===== src/rtl/rf_addr_pkg.sv =====
// Shared encodings and helpers for the register-address sequencer.
package rf_addr_pkg;

  typedef enum logic [1:0] {
    SELA_RN  = 2'd0,
    SELA_RD  = 2'd1,
    SELA_R15 = 2'd2,
    SELA_SEQ = 2'd3
  } sel_a_e;

  typedef enum logic [2:0] {
    SELC_RD  = 3'd0,
    SELC_RN  = 3'd1,
    SELC_R14 = 3'd2,
    SELC_R15 = 3'd3,
    SELC_SEQ = 3'd4
  } sel_c_e;

  localparam int REG_LR = 14;
  localparam int REG_PC = 15;

  // Sized for the widest legal list (32); callers zero-extend and truncate.
  function automatic logic [5:0] popcount(input logic [31:0] v);
    logic [5:0] n;
    n = '0;
    for (int i = 0; i < 32; i++) n = n + 6'(v[i]);
    return n;
  endfunction

endpackage


===== src/rtl/lsb_prio_enc.sv =====
// Lowest-set-bit priority encoder with a valid flag.
module lsb_prio_enc #(
  parameter int W  = 16,
  parameter int IW = (W > 1) ? $clog2(W) : 1
) (
  input  logic [W-1:0]  vec,
  output logic [IW-1:0] idx,
  output logic          valid
);

  always_comb begin
    idx   = '0;
    valid = |vec;
    // Scan downward so the lowest set bit is the last to write idx.
    for (int i = W - 1; i >= 0; i--) begin
      if (vec[i]) idx = IW'(i);
    end
  end

endmodule


===== src/rtl/rf_addr_seq.sv =====
// A/C register-address muxes with an LDM/STM block-transfer sequencer
// that walks the IR register list in ascending order.
module rf_addr_seq
  import rf_addr_pkg::*;
#(
  parameter int NREG       = 16,
  parameter int RA_W       = $clog2(NREG),
  parameter int LIST_W     = 16,
  parameter int WORD_BYTES = 4,
  parameter int OFF_W      = $clog2(LIST_W * WORD_BYTES) + 1
) (
  input  logic            clk,
  input  logic            rst_n,
  input  logic [31:0]     ir,
  input  logic [1:0]      sel_a,
  input  logic [2:0]      sel_c,
  input  logic            start,
  input  logic            step,
  output logic [RA_W-1:0] addr_a,
  output logic [RA_W-1:0] addr_c,
  output logic            busy,
  output logic            last,
  output logic            done,
  output logic [RA_W:0]   count,
  output logic [OFF_W-1:0] offset
);

  localparam int IW = (LIST_W > 1) ? $clog2(LIST_W) : 1;
  localparam int CW = RA_W + 1;

  logic [LIST_W-1:0] mask;
  logic [LIST_W-1:0] list;
  logic [IW-1:0]     enc_idx;
  logic              enc_valid;
  logic [RA_W-1:0]   cur;
  logic [RA_W-1:0]   rn, rd;
  logic              unused;

  assign list   = ir[LIST_W-1:0];
  assign rn     = RA_W'(ir[19:16]);
  assign rd     = RA_W'(ir[15:12]);
  assign unused = ^ir[31:20];

  lsb_prio_enc #(.W(LIST_W), .IW(IW)) u_enc (
    .vec   (mask),
    .idx   (enc_idx),
    .valid (enc_valid)
  );

  assign cur  = enc_valid ? RA_W'(enc_idx) : '0;
  assign last = busy & enc_valid & ((mask & (mask - 1'b1)) == '0);

  always_comb begin
    addr_a = rn;
    case (sel_a_e'(sel_a))
      SELA_RN:  addr_a = rn;
      SELA_RD:  addr_a = rd;
      SELA_R15: addr_a = RA_W'(REG_PC);
      SELA_SEQ: addr_a = cur;
      default:  addr_a = rn;
    endcase
  end

  always_comb begin
    addr_c = '0;
    case (sel_c_e'(sel_c))
      SELC_RD:  addr_c = rd;
      SELC_RN:  addr_c = rn;
      SELC_R14: addr_c = RA_W'(REG_LR);
      SELC_R15: addr_c = RA_W'(REG_PC);
      SELC_SEQ: addr_c = cur;
      default:  addr_c = '0;
    endcase
  end

  always_ff @(posedge clk) begin
    if (!rst_n) begin
      mask   <= '0;
      busy   <= 1'b0;
      done   <= 1'b0;
      count  <= '0;
      offset <= '0;
    end else begin
      done <= 1'b0;
      if (!busy) begin
        // start outranks step in idle; an empty list completes immediately.
        if (start) begin
          count  <= CW'(popcount(32'(list)));
          offset <= '0;
          if (list != '0) begin
            mask <= list;
            busy <= 1'b1;
          end else begin
            done <= 1'b1;
          end
        end
      end else if (step) begin
        mask <= mask & (mask - 1'b1);
        if (last) begin
          busy <= 1'b0;
          done <= 1'b1;
        end else begin
          offset <= offset + OFF_W'(WORD_BYTES);
        end
      end
    end
  end

endmodule

===== config.mk =====
export PLATFORM = ihp-sg13g2
export DESIGN_NAME = rf_addr_seq
export DESIGN_NICKNAME = d
export VERILOG_FILES = /design/src/rtl/rf_addr_pkg.sv /design/src/rtl/lsb_prio_enc.sv /design/src/rtl/rf_addr_seq.sv
export SDC_FILE = /design/constraint.sdc
export NUM_CORES = 1
export LEC_CHECK = 0
export ABC_AREA = 0
export BUFFER_PORTS_ARGS = -buffer_cell sg13g2_buf_2
export CAP_MARGIN = 15
export CORE_AREA = 20 20 134 137
export CTS_CLUSTER_DIAMETER = 120
export DETAILED_ROUTE_END_ITERATION = 7
export DIE_AREA = 0 0 154 157
export GPL_TIMING_DRIVEN = 0
export HOLD_SLACK_MARGIN = 0.15
export PLACE_DENSITY = 0.63
export SKIP_LAST_GASP = 1
export SYNTH_ARGS = -nofsm -noshare
export SYNTH_HDL_FRONTEND = slang
export SYNTH_SLANG_ARGS = --single-unit

===== constraint.sdc =====
create_clock -name clk -period 5.74 [get_ports clk]
set_input_delay 0.574 -clock clk [delete_from_list [all_inputs] [get_ports clk]]
set_output_delay 0.574 -clock clk [all_outputs]
set_load 0.01 [all_outputs]

==> results.sh, run 1 <==
export IMPL_overflow=0
export IMPL_crit_chain="buf_8 > buf_1 > xnor2_1 > xnor2_1 > xnor2_1 > mux2_1 > a21o_1 > nor4_1 > xor2_1 > a21oi_1 > a21oi_2 > or4_2 > a21oi_1"
export IMPL_worstHoldEndpoint="count[2]"
export IMPL_hold_depth=2
export IMPL_setup_violations=0
export IMPL_r2r_start="mask[1]"
export IMPL_cts_resized=0
export IMPL_drive_above_1_share_pct=14.16
export IMPL_synth_common_cells="nor2_1, a21oi_1, o21ai_1"
export IMPL_synth_compound_gate_area_share_pct=23.16
export IMPL_p_per_area_mw_per_mm2=106.2
export IMPL_die_area_mm2=0.02418
export IMPL_first_iter_violations=125
export IMPL_cp_end_kind="flip-flop"
export IMPL_skew_ns=0.003912
export IMPL_worstHoldStart="count[2]"
export IMPL_grt_max_degree=9
export IMPL_reg2reg_slack_ns=3.73
export IMPL_nNetsFinal=481
export IMPL_yosysSeqAreaShare_pct=30.96
export IMPL_cts_setup_buffers=0
export IMPL_dpl_hpwl_um=8301
export IMPL_placed_cells=433
export IMPL_slowest_delay_ns=0.26
export IMPL_wl_um=9942
export IMPL_cp_arrival_ns=2.68
export IMPL_cp_start_kind="input port"
export IMPL_cts_buffers=5
export IMPL_grt_use_metal2_pct=15.38
export IMPL_r2r_end="offset[6]"
export IMPL_synth_simple_area_share_pct=29.90
export IMPL_start_util_pct=34.35
export IMPL_cp_max_fo=8
export IMPL_synth_top_area_share_pct=30.96
export IMPL_maxCapViolCount=0
export IMPL_nWellTaps=0
export IMPL_final_core_util_pct=40.21
export IMPL_nFillCells=870
export IMPL_die_w_um=154
export IMPL_tightest_slew_ns=0.3499
export IMPL_drv_fanout=0
export IMPL_ctsHoldBuffers=0
export IMPL_clkTransAtPathRegs_ns=0.05
export IMPL_num_vias=2536
export IMPL_num_rows=30
export IMPL_die_height_um=157
export IMPL_leakage_nw=495.1
export IMPL_max_freq_mhz=383.0
export IMPL_grt_pass1_wl_um=15390
export IMPL_tns_ns=0
export IMPL_ir_worst_vdd_v=0.001590
export IMPL_portBuffers=45
export IMPL_cts_buffer_depth=2
export IMPL_yosysMostFrequentCell="nor2_1"
export IMPL_synth_top_area_cell="dfrbpq_1"
export IMPL_synth_main_ff_cell="dfrbpq_1"
export IMPL_track_usage_pct=5.581
export IMPL_synthMuxAreaShare_pct=1.720
export IMPL_fin_crit_ns=2.611
export IMPL_firstDrtPassIters=4
export IMPL_drv_slew=0
export IMPL_metal3_usage_pct=7.956
export IMPL_htree_levels=2
export IMPL_status="finished clean"
export IMPL_crit_slowest_cell="nor4_1"
export IMPL_grt_metal4_usage_pct=0
export IMPL_ant_nets=0
export IMPL_syn_cell_area_mm2=0.004431
export IMPL_core_mm2=0.01290
export IMPL_synth_area_top_cells="dfrbpq_1, nor2_1, a21oi_1"
export IMPL_synth_comb_area_leader="simple AND/OR/NAND/NOR gates"
export IMPL_place_gp_congestion=0.5010
export IMPL_hold_class="flip-flop to flip-flop"
export IMPL_cpMostUsedCell="xnor2_1"
export IMPL_wl_per_cell_um=22.70
export IMPL_path_buf_inv=2
export IMPL_synth_area_per_cell_um2=12.66
export IMPL_cts_tree="done"
export IMPL_syn_to_final_growth_pct=17.08
export IMPL_post_route_period_util_pct=45.49
export IMPL_synth_seq_cells=28
export IMPL_cts_sinks=28
export IMPL_syn_inst=350
export IMPL_yosysUniqueCellTypes=33
export IMPL_fin_cells=438
export IMPL_drc_errors=0
export IMPL_worst_path_dominant_cell_family="XOR/XNOR gates"
export IMPL_hold_viol=0
export IMPL_top_usage_layer="Metal2"
export IMPL_vias_per_cell=5.790
export IMPL_relSlewSlack_pct=86.05
export IMPL_reg2regPathDepth=12
export IMPL_synthXorXnorAreaFrac_pct=8.191
export IMPL_diodes=0
export IMPL_clk_latency_ns=0.20
export IMPL_grt_antenna_before_repair=0
export IMPL_rsz0062_at_grt="no"
export IMPL_ioPinCount=64
export IMPL_crit_required_ns=5.81
export IMPL_grt_pass1_vias=2444
export IMPL_root_buffer="buf_4"
export IMPL_yosys_warnings=1
export IMPL_critical_path_class="input port to flip-flop"
[worst max-delay path by stage]
| stage | start | endpoint | cells after the start |
|---|---|---|---|
| 2_1_floorplan | ir[7] | count[4] | 11 |
| 3_3_place_gp | ir[7] | count[4] | 12 |
| 3_5_place_dp | ir[14] | count[4] | 13 |
| 4_1_cts | ir[14] | count[4] | 13 |
| 5_1_grt | ir[14] | count[4] | 13 |
| 6_report | ir[14] | count[4] | 13 |
[routing by layer]
metal | up-vias | routed length [um]
Metal4 | 0 | 206
Metal3 | 40 | 3966
Metal5 | - | 0
Metal2 | 1121 | 5769
Metal1 | 1375 | -
[report_power, final]
part           total, mW  internal, mW  switching, mW
registers          0.291         0.282        0.00881
logic              0.186        0.0783          0.108
clock network     0.0738        0.0323         0.0411
total              0.551         0.393          0.157
[tightest hold or removal path, delay by kind of cell (launching register included)]
| family | cells | cell delay (ns) |
|---|---|---|
| compound gates | 1 | 0.04 |
| simple gates | 1 | 0.04 |
| flops | 1 | 0.18 |
[logic make-up after synthesis]
kind of cell           after synthesis
AO/OA/AOI/OAI                      104
XOR/XNOR                            25
buffers and inverters               33
flip-flops                          28
multiplexers                         4
other                                2
AND/OR/NAND/NOR                    154
[metrics by stage]
step	hold slack [ns]	area, um2	total power, mW	setup WS, ns
2_1_floorplan	0.2900	4634	0.4249	3.465
3_3_place_gp	0.2868	5042	0.4747	3.126
3_5_place_dp	0.2815	5115	0.4797	2.911
4_1_cts	0.2956	5187	0.5533	3.124
5_1_grt	0.3112	5187	0.5801	3.009
6_report	0.2933	5187	0.5507	3.129
[sequential cells by signal (all words and copies together) (netlist names)]
signal,cells
busy,1
offset,5
mask,16
count,5
done,1
[placed cells by master (no fill, tap or decap)]
| cell type | count |
|---|---|
| buf_4 | 5 |
| and3_1 | 1 |
| nand3_1 | 4 |
| nor3_1 | 10 |
| buf_2 | 45 |
| a22oi_1 | 21 |
| mux2_2 | 2 |
| or4_1 | 1 |
| buf_1 | 21 |
| nand2b_1 | 8 |
| or2_2 | 2 |
| dfrbpq_1 | 28 |
| and2_1 | 5 |
| buf_8 | 3 |
| or2_1 | 11 |
| tiehi | 28 |
| a21o_1 | 8 |
| nand3b_1 | 3 |
| xnor2_1 | 19 |
| a221oi_1 | 1 |
| nand4_1 | 3 |
| a21oi_1 | 39 |
| or3_1 | 1 |
| xor2_1 | 6 |
| tielo | 2 |
| nor4_1 | 6 |
| o21ai_1 | 33 |
| nand2_1 | 31 |
| nor4_2 | 2 |
| inv_1 | 19 |
| a21oi_2 | 2 |
| nor2_1 | 51 |
| or4_2 | 1 |
| mux2_1 | 2 |
| nor2b_1 | 14 |
[layout make-up]
cell class                      count  area, um2  area share, %
Multi-Input combinational cell    287       2791          53.80
Timing Repair Buffer               55      480.8          9.269
Clock buffer                        5      72.58          1.399
Sequential cell                    28       1372          26.44
Inverter                           19      103.4          1.994
Tie cell                           30      217.7          4.197
Buffer                             14      150.6          2.903
(Power assumes the default switching activity.)
==> run 2: changes to the inputs <==
--- a/config.mk
+++ b/config.mk
@@ -14,7 +14,7 @@
 export DIE_AREA = 0 0 154 157
 export GPL_TIMING_DRIVEN = 0
 export HOLD_SLACK_MARGIN = 0.15
-export PLACE_DENSITY = 0.63
+export PLACE_DENSITY = 0.65
 export SKIP_LAST_GASP = 1
 export SYNTH_ARGS = -nofsm -noshare
 export SYNTH_HDL_FRONTEND = slang
==> constraint.sdc (replaced) <==
create_clock -name clk -period 2.32 [get_ports clk]
set_input_delay 0.232 -clock clk [delete_from_list [all_inputs] [get_ports clk]]
set_output_delay 0.232 -clock clk [all_outputs]
set_load 0.01 [all_outputs]
==> run 2 against run 1 <==
Against the previous run:
- global-route usage grew 0.067 points
- non-clock buffer count grew 2
- flip-flop and latch count is the same
- clock-buffer cell count is the same
- sequential power grew 150%
- largest cell class unchanged
==> results.sh, run 2 (same netlist as run 1, synthesis figures left out) <==
export IMPL_overflow=0
export IMPL_status="finished clean"
export IMPL_post_place_ws_ns=-0.1484
export IMPL_crit_required_ns=2.39
export IMPL_ioPinCount=64
export IMPL_htree_levels=2
export IMPL_cp_start_kind="input port"
export IMPL_clkTransAtPathRegs_ns=0.05
export IMPL_maxCapViolCount=0
export IMPL_diodes=0
export IMPL_first_iter_violations=121
export IMPL_grt_pass1_wl_um=15630
export IMPL_finalPower_mw=1.371
export IMPL_p_per_area_mw_per_mm2=263.2
export IMPL_tightest_slew_ns=0.3295
export IMPL_skew_ns=0.007381
export IMPL_hold_viol=0
export IMPL_clk_latency_ns=0.20
export IMPL_grt_pass1_vias=2451
export IMPL_cp_arrival_ns=2.18
export IMPL_num_vias=2558
export IMPL_core_mm2=0.01290
export IMPL_leakage_nw=490.7
export IMPL_placed_cell_area_mm2=0.005115
export IMPL_firstDrtPassIters=4
export IMPL_track_usage_pct=5.648
export IMPL_drive_above_1_share_pct=14.55
export IMPL_final_common_cell="nor2_1"
export IMPL_tns_ns=0
export IMPL_cts_buffers=5
export IMPL_nFillCells=872
export IMPL_post_route_period_util_pct=91.03
export IMPL_regMostFlops="mask"
export IMPL_die_height_um=157
export IMPL_wl_per_cell_um=23.03
export IMPL_final_area_mm2=0.005207
export IMPL_nWellTaps=0
export IMPL_rsz0062_at_grt="no"
export IMPL_drv_fanout=0
export IMPL_max_freq_mhz=473.5
export IMPL_wl_um=10130
export IMPL_drc_errors=0
export IMPL_cp_end_kind="flip-flop"
export IMPL_root_buffer="buf_4"
export IMPL_ant_nets=0
export IMPL_setup_violations=0
export IMPL_cts_sinks=28
export IMPL_cts_tree="done"
export IMPL_dpl_hpwl_um=8411
export IMPL_place_gp_congestion=0.4966
export IMPL_vias_per_cell=5.814
export IMPL_setup_ws_ns=0.2082
export IMPL_hold_class="input port to flip-flop"
export IMPL_relSlewSlack_pct=86.86
export IMPL_die_area_mm2=0.02418
export IMPL_die_w_um=154
export IMPL_top_regs="mask: 16 flops, count: 5 flops, offset: 5 flops"
export IMPL_cts_buffer_depth=2
export IMPL_fin_crit_ns=2.112
export IMPL_largest_register_ffs=16
export IMPL_critical_path_class="input port to flip-flop"
export IMPL_syn_to_final_growth_pct=17.53
export IMPL_start_util_pct=34.35
export IMPL_grt_max_degree=9
export IMPL_nNetsFinal=483
export IMPL_ir_worst_vdd_v=0.001478
export IMPL_num_rows=30
export IMPL_grt_antenna_before_repair=0
export IMPL_final_cell_mix="nor2_1, buf_2, a21oi_1"
export IMPL_drv_slew=0
export IMPL_portBuffers=45
export IMPL_final_core_util_pct=40.37
export IMPL_ctsHoldBuffers=0
export IMPL_cp_max_fo=8
## run 2: changes by cell type in the layout (fill, tap and decap cells not counted)
cell	before	now
buf_1	21	22
nand2_2	0	1
nand2_1	31	30
buf_2	45	46
## run 2: routing by layer
layer   track usage (%)  vias up  routed length, um
Metal3            8.187       65               4010
Metal5                0        -                  0
Metal4          0.03894        0                385
Metal1                -     1381                  -
Metal2            15.34     1112               5736
## run 2: what timing repair did
action | in CTS | in global routing
endpoints found under the hold margin | 0 | 0
setup endpoints to repair | 0 | 3
resized for setup | 0 | 2
setup buffers | 0 | 2
## run 2: final timing paths
kind | slack (ns) | cells past startpoint | from | to
setup / recovery | 0.21 | 13 | ir[14] | count[4]
hold / removal | 0.23 | 3 | step | done
setup reg to reg | 0.28 | 12 | mask[1] | offset[6]
hold reg to reg | 0.29 | 2 | count[2] | count[2]
## run 2: final cells by class
cell class              instances  area [um2]  share of cell area (%)
multi-input cells             287        2794                   53.66
clock buffers                   5       72.58                   1.394
tie cells                      30       217.7                   4.181
inverters                      19       103.4                   1.986
repair buffers                 57       497.1                   9.547
plain buffers                  14       150.6                   2.892
flip-flops and latches         28        1372                   26.34
## run 2: power breakdown
group / internal, mW / switching, mW
sequential: 0.698 / 0.0220
clock: 0.0799 / 0.102
combinational: 0.199 / 0.269
## run 2: metrics by stage
stage / hold slack, ns / instances
after floorplan: 0.2900 / 378
after global placement: 0.2845 / 423
after detailed placement: 0.2821 / 433
after CTS: 0.2225 / 438
after global routing: 0.2279 / 440
final: 0.2326 / 440
## run 2: worst max-delay path, stage by stage
cell	delay [ns]
buf_8	0.05
buf_2	0.14
xnor2_1	0.13
xnor2_1	0.13
xnor2_1	0.20
mux2_1	0.21
a21o_1	0.11
nor4_1	0.21
xor2_1	0.18
a21oi_1	0.13
a21oi_2	0.11
or4_2	0.26
a21oi_1	0.09
